$ cat config.mk
export PLATFORM = asap7
export DESIGN_NAME = key_debouncer
export DESIGN_NICKNAME = d
export VERILOG_FILES = /design/src/rtl/kab_bkd_pkg.sv /design/src/rtl/key_debounce_channel.sv /design/src/rtl/key_debouncer.sv
export SDC_FILE = /design/constraint.sdc
export NUM_CORES = 1
export LEC_CHECK = 0
export ABC_CLOCK_PERIOD_IN_PS = 355
export BUFFER_PORTS_ARGS = -buffer_cell BUFx2_ASAP7_75t_R
export CORE_MARGIN = 1
export CORE_UTILIZATION = 50
export CORNER = TC
export DETAILED_ROUTE_END_ITERATION = 8
export PLACE_DENSITY_LB_ADDON = 0.25
export SLEW_MARGIN = 20
export SYNTH_ARGS = -nofsm -noshare
export SYNTH_HDL_FRONTEND = slang
export SYNTH_SLANG_ARGS = --single-unit
$ cat constraint.sdc
# times in ps, capacitances in fF
create_clock -name Clock -period 355 [get_ports Clock]
set_clock_uncertainty 5 [all_clocks]
set_input_delay 71 -clock Clock [delete_from_list [all_inputs] [get_ports Clock]]
set_output_delay 71 -clock Clock [all_outputs]
set_load 10 [all_outputs]
$ cat src/rtl/kab_bkd_pkg.sv
// kab_bkd_pkg: shared types, default constants and counter sizing for the BKD key debouncer.
`default_nettype none

package kab_bkd_pkg;

  typedef enum logic [1:0] {
    RELEASED     = 2'd0,
    PRESS_WAIT   = 2'd1,
    PRESSED      = 2'd2,
    RELEASE_WAIT = 2'd3
  } key_state_e;

  localparam int unsigned DEF_NUM_KEYS        = 4;
  localparam int unsigned DEF_SYNC_STAGES     = 2;
  localparam int unsigned DEF_DEBOUNCE_CYCLES = 1000000;
  localparam int unsigned DEF_REPEAT_DELAY    = 25000000;
  localparam int unsigned DEF_REPEAT_PERIOD   = 5000000;

  // Bits needed to count 0..n-1; never narrower than one bit.
  function automatic int unsigned cnt_width(input int unsigned n);
    return (n < 2) ? 1 : $clog2(n);
  endfunction

endpackage

`default_nettype wire

$ cat src/rtl/key_debounce_channel.sv
// key_debounce_channel: one key - synchroniser, debounce FSM, registered level/pulses.
// Optional auto-repeat of the press pulse when KEY_REPEAT_EN is defined.
`default_nettype none

module key_debounce_channel
  import kab_bkd_pkg::*;
#(
  parameter int unsigned SYNC_STAGES     = DEF_SYNC_STAGES,
  parameter int unsigned DEBOUNCE_CYCLES = DEF_DEBOUNCE_CYCLES,
  parameter int unsigned REPEAT_DELAY    = DEF_REPEAT_DELAY,
  parameter int unsigned REPEAT_PERIOD   = DEF_REPEAT_PERIOD
) (
  input  logic Clock,
  input  logic Reset,
  input  logic key_raw_i,
  output logic key_state_o,
  output logic key_press_o,
  output logic key_release_o
);

  localparam int unsigned CW = cnt_width(DEBOUNCE_CYCLES);
  localparam logic [CW-1:0] CNT_LAST = CW'(DEBOUNCE_CYCLES - 1);
  localparam logic [CW-1:0] CNT_ONE  = CW'(1);

  logic [SYNC_STAGES-1:0] sync_q;
  logic                   s;
  key_state_e             state_q, state_d;
  logic [CW-1:0]          cnt_q, cnt_d;
  logic                   level_q, level_d;
  logic                   press_q, press_d;
  logic                   release_q, release_d;
  logic                   rep_fire;

  // Raw pin is active-low; the synchroniser resets to the released level.
  assign s = ~sync_q[SYNC_STAGES-1];

  always_ff @(posedge Clock) begin
    if (!Reset) begin
      sync_q    <= '1;
      state_q   <= RELEASED;
      cnt_q     <= '0;
      level_q   <= 1'b0;
      press_q   <= 1'b0;
      release_q <= 1'b0;
    end else begin
      sync_q    <= {sync_q[SYNC_STAGES-2:0], key_raw_i};
      state_q   <= state_d;
      cnt_q     <= cnt_d;
      level_q   <= level_d;
      press_q   <= press_d;
      release_q <= release_d;
    end
  end

  always_comb begin
    state_d   = state_q;
    cnt_d     = cnt_q;
    level_d   = level_q;
    press_d   = rep_fire;
    release_d = 1'b0;
    case (state_q)
      RELEASED: begin
        if (s) begin
          state_d = PRESS_WAIT;
          cnt_d   = CNT_ONE;
        end
      end
      PRESS_WAIT: begin
        if (!s) begin
          state_d = RELEASED;
          cnt_d   = '0;
        end else if (cnt_q == CNT_LAST) begin
          state_d = PRESSED;
          cnt_d   = '0;
          level_d = 1'b1;
          press_d = 1'b1;
        end else begin
          cnt_d = cnt_q + CNT_ONE;
        end
      end
      PRESSED: begin
        if (!s) begin
          state_d = RELEASE_WAIT;
          cnt_d   = CNT_ONE;
        end
      end
      RELEASE_WAIT: begin
        if (s) begin
          state_d = PRESSED;
          cnt_d   = '0;
        end else if (cnt_q == CNT_LAST) begin
          state_d   = RELEASED;
          cnt_d     = '0;
          level_d   = 1'b0;
          release_d = 1'b1;
        end else begin
          cnt_d = cnt_q + CNT_ONE;
        end
      end
      default: begin
        state_d = RELEASED;
        cnt_d   = '0;
      end
    endcase
  end

`ifdef KEY_REPEAT_EN
  localparam int unsigned REP_MAX = (REPEAT_DELAY > REPEAT_PERIOD) ? REPEAT_DELAY : REPEAT_PERIOD;
  localparam int unsigned RW = cnt_width(REP_MAX);
  localparam logic [RW-1:0] REP_DELAY_LAST  = RW'(REPEAT_DELAY - 1);
  localparam logic [RW-1:0] REP_PERIOD_LAST = RW'(REPEAT_PERIOD - 1);

  logic [RW-1:0] rep_q, rep_d;
  logic          armed_q, armed_d;

  always_ff @(posedge Clock) begin
    if (!Reset) begin
      rep_q   <= '0;
      armed_q <= 1'b0;
    end else begin
      rep_q   <= rep_d;
      armed_q <= armed_d;
    end
  end

  // Counts only while staying in PRESSED; held through RELEASE_WAIT, cleared elsewhere.
  always_comb begin
    rep_d    = rep_q;
    armed_d  = armed_q;
    rep_fire = 1'b0;
    if (state_q == PRESSED && s) begin
      if (rep_q == (armed_q ? REP_PERIOD_LAST : REP_DELAY_LAST)) begin
        rep_fire = 1'b1;
        rep_d    = '0;
        armed_d  = 1'b1;
      end else begin
        rep_d = rep_q + RW'(1);
      end
    end else if (state_q == RELEASED || state_q == PRESS_WAIT) begin
      rep_d   = '0;
      armed_d = 1'b0;
    end
  end
`else
  logic unused_repeat;
  assign unused_repeat = ^{REPEAT_DELAY, REPEAT_PERIOD};
  assign rep_fire      = 1'b0;
`endif

  assign key_state_o   = level_q;
  assign key_press_o   = press_q;
  assign key_release_o = release_q;

endmodule

`default_nettype wire

$ cat src/rtl/key_debouncer.sv
// key_debouncer: NUM_KEYS independent debounced key channels for the BKD key inputs.
// Define KEY_REPEAT_EN to enable auto-repeat press pulses.
`default_nettype none

module key_debouncer
  import kab_bkd_pkg::*;
#(
  parameter int unsigned NUM_KEYS        = DEF_NUM_KEYS,
  parameter int unsigned SYNC_STAGES     = DEF_SYNC_STAGES,
  parameter int unsigned DEBOUNCE_CYCLES = DEF_DEBOUNCE_CYCLES,
  parameter int unsigned REPEAT_DELAY    = DEF_REPEAT_DELAY,
  parameter int unsigned REPEAT_PERIOD   = DEF_REPEAT_PERIOD
) (
  input  logic                Clock,
  input  logic                Reset,
  input  logic [NUM_KEYS-1:0] KeysRaw,
  output logic [NUM_KEYS-1:0] KeyState,
  output logic [NUM_KEYS-1:0] KeyPress,
  output logic [NUM_KEYS-1:0] KeyRelease
);

  for (genvar i = 0; i < NUM_KEYS; i++) begin : g_ch
    key_debounce_channel #(
      .SYNC_STAGES    (SYNC_STAGES),
      .DEBOUNCE_CYCLES(DEBOUNCE_CYCLES),
      .REPEAT_DELAY   (REPEAT_DELAY),
      .REPEAT_PERIOD  (REPEAT_PERIOD)
    ) u_ch (
      .Clock        (Clock),
      .Reset        (Reset),
      .key_raw_i    (KeysRaw[i]),
      .key_state_o  (KeyState[i]),
      .key_press_o  (KeyPress[i]),
      .key_release_o(KeyRelease[i])
    );
  end

endmodule

`default_nettype wire

# Word level (Yosys, flattened, before mapping)

Index checks and enable logic that the tools add are counted.

Register bits after elaboration: 108
Logic and storage cells: 185
Input bits: 6

Reduce and logical (&&, ||, !) cells: 28
Add/subtract/negate cells: 4
Equal/unequal tests: 48
Bitwise operators: 5
Muxes and demuxes: 76

Operators by type and width:

| operator                                               | number |
|---|---|
| two-way mux 20 bit                                     | 20 |
| one-hot mux 20 bit (4 select lines)                    | 4 |
| adder 20 x 1 -> 20 bit (second input constant)         | 4 |
| == test 20 bit (second input constant)                 | 4 |
| two-way mux 2 bit                                      | 24 |
| inequality test 2 x 1 -> 1 bit (second input constant) | 16 |
| one-hot mux 2 bit (4 select lines)                     | 4 |
| two-way mux 1 bit                                      | 20 |
| AND reduction 5 bit                                    | 4 |
| == test 2 bit (second input constant)                  | 8 |
| inequality test 2 bit (second input constant)          | 8 |
| AND reduction 4 bit                                    | 4 |
| inequality test 3 x 1 -> 1 bit (second input constant) | 4 |
| inequality test 3 bit (second input constant)          | 4 |
| AND reduction 3 bit                                    | 4 |
| OR reduction 3 bit                                     | 4 |
| == test 2 x 1 -> 1 bit (second input constant)         | 4 |
| logical NOT 2 bit                                      | 4 |
| one-hot mux 1 bit (2 select lines)                     | 4 |
| AND reduction 2 bit                                    | 4 |
| nonzero test 2 bit                                     | 4 |
| inverter 1 bit                                         | 5 |

# Longest topological paths before layout

Gate-level depths: netlist of run 1.

Word-level depth: 4
Depth in mapped cells: 8
Mapped depth without buffers: 5

# Cells and area by module

From an unflattened synthesis of run 1, not the netlist that was laid out.

Cell total of the unflattened synthesis: 603
Area, all modules: 81.444 µm²

Modules (own cells, without submodules):

| module                                  | sequential area each (µm²) | cells each | instances | area an instance (µm²) |
|---|---|---|---|---|
| key_debounce_channel (g_ch[1].u_ch ...) | 7.873                      | 152        | 2         | 21.506 |
| key_debounce_channel (g_ch[0].u_ch)     | 7.873                      | 165        | 1         | 20.266 |
| key_debounce_channel (g_ch[3].u_ch)     | 7.873                      | 134        | 1         | 18.167 |

# Worst setup path after synthesis of run 1

Ideal clock, no wire load.

Kind: reg2reg
Start point: reg g_ch[0].u_ch.cnt_q[3]
End point: reg g_ch[0].u_ch.cnt_q[14]
Stages on the path, launching flop included: 8
Setup slack: 28.1 ps
Path buffers: 2
Arrival: 307.4 ps
Library setup time: 14.5 ps
Cells stage by stage: DFFHQNx1 -> OR4x1 -> BUFx6f -> OR5x1 -> BUFx6f -> OR5x1 -> XOR2x2 -> AND2x4

Word-level cells in the longest chain between the ends: 4

Ends and longest elaborated chain:

| what                                                     | RTL line                                               | RTL |
|---|---|---|
| start: declaration                                       | key_debounce_channel.sv:28                             | `logic [CW-1:0] cnt_q, cnt_d;` |
| start signal: assignment                                 | key_debounce_channel.sv:48                             | `cnt_q <= cnt_d;` |
| adder 20 x 1 -> 20 bit or == test 20 bit (tied branches) | -                                                      |  |
| two-way mux 20 bit *                                     | key_debounce_channel.sv:72, key_debounce_channel.sv:91 |  |
| two-way mux 20 bit, on equally long branches             | key_debounce_channel.sv:88, key_debounce_channel.sv:69 |  |
| one-hot mux 20 bit (4 select lines) *                    | key_debounce_channel.sv:61                             | `case (state_q)` |

Mark *: on every way between the ends. The rest lies on a longest branch, timed or not.
A chain may end at the register's enable or synchronous reset.

# Final worst setup path of run 1

Start point: reg g_ch[0].u_ch.cnt_q[0]
End point: reg g_ch[0].u_ch.cnt_q[15]

Same word-level chain as after synthesis.

==> flow_summary_export.csv, run 1 <==
group,metric,value,unit
global_routing,grt_pass1_wl,2.469,mm
floorplan,floorplan.initialDensity,0.5090,
clock_tree,htreeDepth,3,
detailed_routing,drc,0,
power_and_ir_drop,peakVddDrop,2785,µV
timing,slew_headroom,0.5224,
clock_tree,cts_root_buffer,"BUFx4",
global_routing,grt_start_max_net_pins,58,
placed_design,portBuffers,17,
clock_tree,ctsHoldBuffers,0,
detailed_routing,drtIter0Drc,137,
placed_design,place_ws,26.83,ps
timing,setup_viol,0,
timing,tns,0,ps
detailed_routing,wirelength,1.494,mm
timing,hold_ws,14.42,ps
setup_path,critPathKind,"flop to flop",
timing,period_needed,334.7,ps
detailed_routing,dr_wl_m4,89,µm
setup_path,worst_ep_arrival_time,397,ps
global_routing,grt_overflow,0,
outcome,outcome,"finished clean",
synth,yosysSeqAreaShare,0.3653,
floorplan,die_y,15.13,µm
power_and_ir_drop,total_leakage_power,81.80,nW
clock_tree,cts_resized,0,
clock_tree,postCtsSetupRepairBufs,0,
detailed_routing,wl_per_cell,1.849,µm
floorplan,die_w,15.13,µm
clock_tree,clkTransAtPathRegs,33,ps
layout,nets,713,
synth,synth_top_flop_cell,"DFFHQNx1",
synth,ys_seq_elements,108,
power_and_ir_drop,powerDensity,6937,nW/µm²
setup_path,critPathMaxFanout,8,
synth,yosysUniqueCellTypes,37,
placed_design,hpwl,1.066,mm
timing,final.setup.worst_slack,20.34,ps
floorplan,rows,48,
floorplan,core_area,169.4,µm²
setup_path,crit_required,417,ps
global_routing,grt_pass1_vias,5575,
synth,avgSynthCellArea,0.1213,µm²
detailed_routing,firstDrtPassIters,3,
floorplan,dieArea,228.9,µm²
timing,fin_crit_sh,0.9427,
synth,yosysWarnings,1,
timing,worst_pin_slew,152.8,ps
timing,rsz0062_at_grt,"false",
timing,hold_viol,0,
detailed_routing,drt-m2-wl,613,µm
layout,antennaDiodeCount,0,
hold_path,hold_class,"primary input to flop",
synth,synthArstFlopShare,0,
synth,syn_area,86.21,µm²
timing,drv_slew,0,
global_routing,grtUsageTotal,0.08017,
synth,synth_fp_nets,717,
clock_tree,clock_latency,69,ps
clock_tree,cts_tree,"built",
timing,clock.fmax,2988,MHz
detailed_routing,antenna_left,0,
flow_run,max_cap_viol_count,0,
setup_path,critPathLaunchType,"flop",
synth,synth_cells,711,
layout,drive_gt1_frac,0.2388,
detailed_routing,avgViaCountPerCell,7.446,
layout,area_delta_synth_final,4.041,%
clock_tree,cts_made_buffers,9,
detailed_routing,dr_wl_m3,769,µm
clock_tree,clock_sinks,108,
clock_tree,cts_max_path_buffers,2,
placed_design,gp_congestion,0.5475,
setup_path,crit_path_end_kind,"flop",
floorplan,pin_count,18,
detailed_routing,vias,6016,
## power by group
part | leakage [nW] | total [mW] | internal [mW] | switching [mW]
Combinational | 55.9 | 0.0508 | 0.0210 | 0.0297
Sequential | 23.7 | 0.367 | 0.362 | 0.00509
Clock | 2.23 | 0.204 | 0.0807 | 0.124
## registers in the layout (all words and copies together), names as in the netlist
register	cells
g_ch.u_ch.state_q	8
g_ch.u_ch.key_press_o	4
g_ch.u_ch.key_state_o	4
g_ch.u_ch.cnt_q	80
g_ch.u_ch.sync_q	8
g_ch.u_ch.key_release_o	4
## synth_stat cells (8+ instances only)
library cell,instances,area share
AND2x2,34,0.035
AND3x1,39,0.040
BUFx3,8,0.0081
OR2x2,24,0.024
NOR2x1,29,0.029
OR3x1,42,0.043
AO32x1,19,0.026
OA21x2,16,0.019
AOI21x1,8,0.011
OR5x1,21,0.028
DFFHQNx1,108,0.37
AND5x1,11,0.015
OA211x2,15,0.020
BUFx2,39,0.033
INVx1,104,0.053
OAI21x1,9,0.012
OR4x1,31,0.037
XOR2x2,10,0.019
AND4x1,24,0.028
NAND2x1,33,0.033
AO21x1,49,0.050
## critical path: stages, from the launching register on
cell,delay (ps)
DFFHQNx1,70
OR4x1,62
OR5x1,72
OR4x2,55
AO32x1,32
OA211x2,36
## final cells by class
type / instances / area [µm²]
inverters: 104 / 4.549
clock inverters: 4 / 0.3499
multi-input cells: 448 / 46.04
flip-flops and latches: 108 / 31.49
repair buffers: 36 / 3.018
clock buffers: 12 / 1.443
well taps: 96 / 2.799
fillers: 880 / 79.67
## stage by stage
stage	utilization	cell area (µm²)	total power, mW	cells
after global placement	0.5190	87.90	0.4328	792
after detailed placement	0.5190	87.90	0.4336	792
after floorplan	-	86.21	0.4276	711
final	0.5296	89.70	0.6222	808
after global routing	0.5296	89.70	0.6368	808
after CTS	0.5296	89.70	0.6249	808
## final timing paths
check	from	endpoint	slack [ps]	depth (start not counted)
hold reg to reg	g_ch[3].u_ch.sync_q[0]$_SDFF_PN1_	g_ch[3].u_ch.sync_q[1]$_SDFF_PN1_	39	1
setup reg to reg	g_ch[0].u_ch.cnt_q[0]$_SDFFE_PN0P_	g_ch[0].u_ch.cnt_q[15]$_SDFFE_PN0P_	20	5
hold / removal	KeysRaw[3]	g_ch[3].u_ch.sync_q[0]$_SDFF_PN1_	14	2
setup / recovery	g_ch[0].u_ch.cnt_q[0]$_SDFFE_PN0P_	g_ch[0].u_ch.cnt_q[15]$_SDFFE_PN0P_	20	5
## per-layer routing
| metal | track usage | vias to the layer above | part of all wire |
|---|---|---|---|
| M7 | 0 | - | 0 |
| M6 | 0 | 0 | 0 |
| M5 | 0.01749 | 0 | 0.015 |
| M4 | 0.02287 | 24 | 0.060 |
| M3 | 0.1665 | 246 | 0.51 |
| M2 | 0.1808 | 3262 | 0.41 |
| M1 | - | 2484 | - |
## cell usage in the layout (no fill, tap or decap), types with 2 or more instances in the layout
cell type / n
BUFx4: 9
OR4x1: 31
XOR2x2: 10
AND3x1: 39
NOR3x1: 3
NAND2x1: 33
INVx5: 2
OR2x2: 24
AO31x2: 2
INVx3: 2
AND4x1: 24
AO32x1: 19
BUFx10: 3
AND5x1: 11
AND2x2: 34
OA21x2: 16
NOR2x1: 29
AO22x1: 3
OR4x2: 2
OAI21x1: 9
AO21x1: 49
DFFHQNx1: 108
BUFx2: 17
XNOR2x2: 4
AOI21x1: 8
OR3x1: 42
OR5x1: 21
OA211x2: 15
OAI22x1: 6
BUFx3: 18
INVx1: 104
OA31x2: 6
## cell families after synthesis
logic type      share of synthesized area
xor+xnor                          0.02604
buf+inv                            0.1006
simple gates                       0.3269
compound gates                     0.1811
flops                              0.3653
(Power assumes the default switching activity.)
==> run 2: changes to the inputs <==
Settings changed: SYNTH_HIERARCHICAL set to 1, SYNTH_MINIMUM_KEEP_SIZE set to 0.
==> flow_summary_export.csv, run 2 <==
group,metric,value,unit
outcome,outcome,"finished clean",
timing,period_needed,329.7,ps
synth,yosysSeqAreaShare,0.3867,
clock_tree,htreeDepth,3,
timing,hold_viol,0,
synth,ys_seq_elements,108,
synth,synth_top_area_share,0.3867,
synth,synth_top_flop_cell,"DFFHQNx1",
timing,rsz0062_at_grt,"false",
layout,fillers,799,
clock_tree,cts_root_buffer,"BUFx4",
synth,syn_area,81.44,µm²
setup_path,cp_top_family,"simple AND/OR/NAND/NOR gates",
timing,setup_viol,0,
clock_tree,cts_tree,"built",
setup_path,critPathMaxFanout,19,
power_and_ir_drop,finalPower,0.5826,mW
layout,largestRegisters,"g_ch.u_ch/cnt_q x80, g_ch.u_ch/state_q x8, g_ch.u_ch/sync_q x8",
timing,slew_headroom,0.7435,
synth,yosysMostFrequentCell,"DFFHQNx1",
layout,largest_register_ffs,80,
layout,antennaDiodeCount,0,
synth,synth_top_cell_by_area,"DFFHQNx1",
timing,tns,0,ps
layout,seqCellArea,31.49,µm²
detailed_routing,avgViaCountPerCell,7.388,
floorplan,dieArea,217.9,µm²
timing,worst_pin_slew,82.07,ps
floorplan,floorplan.initialDensity,0.5167,
synth,synth_cells,603,
layout,final_util,0.5448,
clock_tree,cts_made_buffers,9,
setup_path,crit_buf_inv,0,
setup_path,cp_common_cell,"OA211x2",
power_and_ir_drop,p_seq_frac,0.622,
power_and_ir_drop,p_sw_frac,0.2309,
setup_path,cpMaxStageDelayCell,"OA211x2",
clock_tree,ctsHoldBuffers,0,
timing,clock.fmax,3033,MHz
flow_run,max_cap_viol_count,0,
floorplan,die_w,14.76,µm
floorplan,rows,46,
global_routing,grt_start_max_net_pins,47,
power_and_ir_drop,switchingPower,0.1345,mW
setup_path,crit_required,414,ps
placed_design,gp_congestion,0.5355,
floorplan,core_area,157.6,µm²
detailed_routing,wl_per_cell,1.764,µm
layout,nets,627,
layout,area_delta_synth_final,5.424,%
layout,multi_input_area,44.59,µm²
power_and_ir_drop,p_int,0.4480,mW
timing,drv_slew,0,
synth,synth_fp_nets,609,
floorplan,die_y,14.76,µm
detailed_routing,vias,5297,
placed_design,placed_area,84.20,µm²
setup_path,worst_ep_arrival_time,388,ps
power_and_ir_drop,p_clk_frac,0.333,
global_routing,grt_pass1_wl,2.160,mm
placed_design,place_ws,29.78,ps
synth,yosysWarnings,36,
detailed_routing,antenna_left,0,
timing,fin_crit_sh,0.9286,
clock_tree,clock_sinks,108,
setup_path,critPathLaunchType,"flop",
layout,regMostFlops,"g_ch.u_ch/cnt_q",
layout,layout_common_cells,"DFFHQNx1 (108), INVx1 (74), AO21x1 (39)",
detailed_routing,wirelength,1.265,mm
setup_path,critPathKind,"flop to flop",
detailed_routing,firstDrtPassIters,4,
global_routing,grtUsageTotal,0.07417,
synth,synthArstFlopShare,0,
hold_path,hold_class,"primary input to flop",
clock_tree,clkTransAtPathRegs,29,ps
layout,postLayoutCellArea,85.86,µm²
global_routing,grt_overflow,0,
power_and_ir_drop,powerDensity,6786,nW/µm²
layout,layout_commonest_cell,"DFFHQNx1",
power_and_ir_drop,peakVddDrop,2263,µV
detailed_routing,drtIter0Drc,101,
synth,avgSynthCellArea,0.1351,µm²
synth,synthTopCellsByArea,"DFFHQNx1 (39%), AND4x2 (4.3%), AO21x1 (4.2%)",
detailed_routing,drc,0,
setup_path,path_cells,"OR3x1 > OR4x1 > OR4x2 > OA211x2 > OA211x2",
power_and_ir_drop,p_comb_frac,0.046,
synth,yosysUniqueCellTypes,40,
power_and_ir_drop,total_leakage_power,77.61,nW
placed_design,portBuffers,17,
clock_tree,postCtsSetupRepairBufs,0,
setup_path,cpPeakStageDelay,67,ps
layout,drive_gt1_frac,0.3232,
placed_design,hpwl,901,µm
synth,synth.top_cells.by_count,"DFFHQNx1 (108), INVx1 (74), AO21x1 (39)",
floorplan,pin_count,18,
setup_path,crit_path_end_kind,"flop",
timing,final.setup.worst_slack,25.35,ps
clock_tree,cts_max_path_buffers,2,
global_routing,grt_pass1_vias,4993,
clock_tree,cts_resized,0,
clock_tree,clock_latency,68,ps
run 2: final cells by class:
| cell class | instances | area share |
|---|---|---|
| Sequential cell | 108 | 0.3668 |
| Timing Repair Buffer | 26 | 0.02496 |
| Multi-Input combinational cell | 401 | 0.5193 |
| Inverter | 75 | 0.03838 |
| Clock buffer | 12 | 0.01681 |
| Clock inverter | 3 | 0.002547 |
| Tap cell | 92 | 0.03124 |
run 2: final timing paths:
path                                  startpoint                                  end  slack (ps)  depth (start not counted)
min                                   KeysRaw[3]    g_ch[3].u_ch/sync_q[0]$_SDFF_PN1_          11                          3
max reg2reg  g_ch[3].u_ch/cnt_q[17]$_SDFFE_PN0P_  g_ch[3].u_ch/cnt_q[12]$_SDFFE_PN0P_          25                          5
max          g_ch[3].u_ch/cnt_q[17]$_SDFFE_PN0P_  g_ch[3].u_ch/cnt_q[12]$_SDFFE_PN0P_          25                          5
min reg2reg    g_ch[2].u_ch/sync_q[0]$_SDFF_PN1_    g_ch[2].u_ch/sync_q[1]$_SDFF_PN1_          35                          1
run 2: cells by family after synthesis:
group	count (synthesis)	synth area share
compound gates	108	0.1733
xor+xnor	26	0.05156
buf+inv	94	0.06588
flops	108	0.3867
simple gates	267	0.3226
run 2: per-layer routing:
layer	vias up	GRT usage	wire length, µm
M6	0	0	0
M1	2176	-	-
M4	23	0.02214	75
M2	2909	0.1671	525
M7	-	0	0
M5	0	0.01653	21
M3	189	0.1537	642
run 2: through the flow:
step	instances	hold WS, ps
after floorplan	603	40.68
after global placement	702	40.99
after detailed placement	702	41.37
after CTS	717	8.805
after global routing	717	6.106
final	717	11.20
run 2: worst min-delay path, delay by kind of cell:
kind / cells / cell delay, ps
buffers and inverters: 2 / 22
and+or+nand+nor: 1 / 7
run 2: power by group through the flow:
stage | logic [mW] | clock network, mW | registers (mW)
after global placement | 0.0266 | 0 | 0.378
after floorplan | 0.0252 | 0 | 0.378
after CTS | 0.0270 | 0.199 | 0.362
after global routing | 0.0283 | 0.208 | 0.362
final | 0.0268 | 0.194 | 0.362
after detailed placement | 0.0268 | 0 | 0.378
==> run 3: changes to the inputs <==
Settings changed: SETUP_SLACK_MARGIN set to 30.0.
==> flow_summary_export.csv, run 3 (same netlist as run 2, synthesis figures left out) <==
group,metric,value,unit
detailed_routing,vias,5262,
clock_tree,cts_tree,"built",
global_routing,grt_pass1_vias,5012,
setup_path,r2r_slack,43,ps
power_and_ir_drop,p_int,0.4491,mW
floorplan,die_w,14.76,µm
detailed_routing,wl_per_cell,1.763,µm
clock_tree,htreeDepth,3,
hold_path,hold_end,"g_ch[3].u_ch/sync_q[0]$_SDFF_PN1_",
layout,seqCellArea,31.49,µm²
setup_path,critPathLaunch,"g_ch[3].u_ch/cnt_q[7]$_SDFFE_PN0P_",
power_and_ir_drop,p_clk_frac,0.331,
power_and_ir_drop,peakVddDrop,2257,µV
floorplan,pin_count,18,
layout,nets,630,
timing,setup_viol,0,
floorplan,die_y,14.76,µm
timing,drv_slew,0,
global_routing,grt_overflow,0,
floorplan,floorplan.initialDensity,0.5167,
floorplan,rows,46,
clock_tree,cts_root_buffer,"BUFx4",
hold_path,hold_depth,3,
clock_tree,ctsHoldBuffers,0,
timing,hold_viol,0,
placed_design,place_inst,702,
placed_design,hpwl,901,µm
layout,layout_commonest_cell,"DFFHQNx1",
global_routing,grt_pass1_wl,2.167,mm
clock_tree,clock_sinks,108,
clock_tree,clkTransAtPathRegs,29,ps
flow_run,max_cap_viol_count,0,
placed_design,gp_congestion,0.5355,
timing,slew_headroom,0.7427,
setup_path,worst_ep_arrival_time,366,ps
power_and_ir_drop,p_comb_frac,0.048,
power_and_ir_drop,total_leakage_power,78.03,nW
layout,largest_register_ffs,80,
layout,largestRegisters,"g_ch.u_ch/cnt_q x80, g_ch.u_ch/state_q x8, g_ch.u_ch/sync_q x8",
layout,fillers,799,
setup_path,crit_path_end_kind,"flop",
floorplan,dieArea,217.9,µm²
timing,tns,0,ps
setup_path,r2r-start,"g_ch[3].u_ch/cnt_q[7]$_SDFFE_PN0P_",
detailed_routing,drc,0,
layout,multi_input_area,44.59,µm²
timing,period_needed,312.4,ps
hold_path,min_from,"KeysRaw[3]",
detailed_routing,wirelength,1.269,mm
global_routing,grtUsageTotal,0.07443,
layout,antennaDiodeCount,0,
detailed_routing,antenna_left,0,
power_and_ir_drop,p_sw_frac,0.2305,
floorplan,core_area,157.6,µm²
setup_path,critPathKind,"flop to flop",
clock_tree,clock_latency,68,ps
setup_path,crit_required,409,ps
placed_design,portBuffers,17,
layout,area_delta_synth_final,5.818,%
clock_tree,cts_max_path_buffers,2,
hold_path,hold_class,"primary input to flop",
setup_path,rr_worst_depth,5,
layout,regMostFlops,"g_ch.u_ch/cnt_q",
clock_tree,cts_made_buffers,9,
detailed_routing,firstDrtPassIters,4,
power_and_ir_drop,p_seq_frac,0.620,
detailed_routing,avgViaCountPerCell,7.308,
layout,drive_gt1_frac,0.3264,
power_and_ir_drop,powerDensity,6773,nW/µm²
timing,fin_crit_sh,0.8799,
timing,worst_pin_slew,82.32,ps
timing,rsz0062_at_grt,"false",
setup_path,rr_endpoint,"g_ch[3].u_ch/cnt_q[17]$_SDFFE_PN0P_",
layout,fin_cells,720,
power_and_ir_drop,switchingPower,0.1345,mW
setup_path,critPathLaunchType,"flop",
global_routing,grt_start_max_net_pins,47,
setup_path,critPathMaxFanout,6,
timing,clock.fmax,3201,MHz
outcome,outcome,"finished clean",
layout,layout_common_cells,"DFFHQNx1 (108), INVx1 (74), AO21x1 (39)",
detailed_routing,drtIter0Drc,102,
[run 3: critical path, cell delays in order (launching register included)]
cell and delay (ps):
DFFHQNx1 75, OR3x1 45, OR5x1 67, OR4x1 53, XOR2x2 38, AND2x2 19
[run 3: what timing repair did]
action	in CTS	in global routing
resized for setup	0	0
setup buffers	3	0
setup endpoints to repair	1	0
[run 3: area by class of cell]
class | count | share of cell area
Tap cell | 92 | 0.03113
Sequential cell | 108 | 0.3654
Multi-Input combinational cell | 401 | 0.5173
Clock buffer | 12 | 0.01675
Timing Repair Buffer | 29 | 0.02859
Clock inverter | 3 | 0.002538
Inverter | 75 | 0.03823
[run 3: stage by stage]
step / total power, mW / hold slack, ps / util / instance area (µm²) / worst slack, ps
3_3_place_gp: 0.4047 / 40.99 / 0.5342 / 84.20 / 35.27
3_5_place_dp: 0.4049 / 41.37 / 0.5342 / 84.20 / 29.78
6_report: 0.5837 / 11.13 / 0.5468 / 86.18 / 42.64
4_1_cts: 0.5896 / 8.805 / 0.5468 / 86.18 / 43.54
5_1_grt: 0.6001 / 6.106 / 0.5468 / 86.18 / 38.21
2_1_floorplan: 0.4033 / 40.68 / - / 81.44 / 50.76
[run 3: metal layers]
| metal | wire, µm | global-route usage | part of all wire | up-vias |
|---|---|---|---|---|
| M7 | 0 | 0 | 0 | - |
| M6 | 0 | 0 | 0 | 0 |
| M5 | 21 | 0.01653 | 0.017 | 0 |
| M4 | 71 | 0.02214 | 0.056 | 23 |
| M3 | 646 | 0.1543 | 0.51 | 173 |
| M2 | 530 | 0.1678 | 0.42 | 2884 |
| M1 | - | - | - | 2182 |
[run 3: worst max-delay path by stage]
stage,endpoint,depth (start not counted)
after floorplan,g_ch[0].u_ch/key_release_o$_SDFF_PN0_,5
after global placement,g_ch[3].u_ch/cnt_q[12]$_SDFFE_PN0P_,5
after detailed placement,g_ch[3].u_ch/cnt_q[12]$_SDFFE_PN0P_,5
after CTS,g_ch[3].u_ch/cnt_q[17]$_SDFFE_PN0P_,5
after global routing,g_ch[3].u_ch/cnt_q[17]$_SDFFE_PN0P_,5
final,g_ch[3].u_ch/cnt_q[17]$_SDFFE_PN0P_,5
[run 3: power groups by stage]
stage	logic [mW]	clock network (mW)	registers, mW
2_1_floorplan	0.0252	0	0.378
3_3_place_gp	0.0266	0	0.378
3_5_place_dp	0.0268	0	0.378
4_1_cts	0.0284	0.199	0.362
5_1_grt	0.0297	0.208	0.362
6_report	0.0281	0.193	0.362
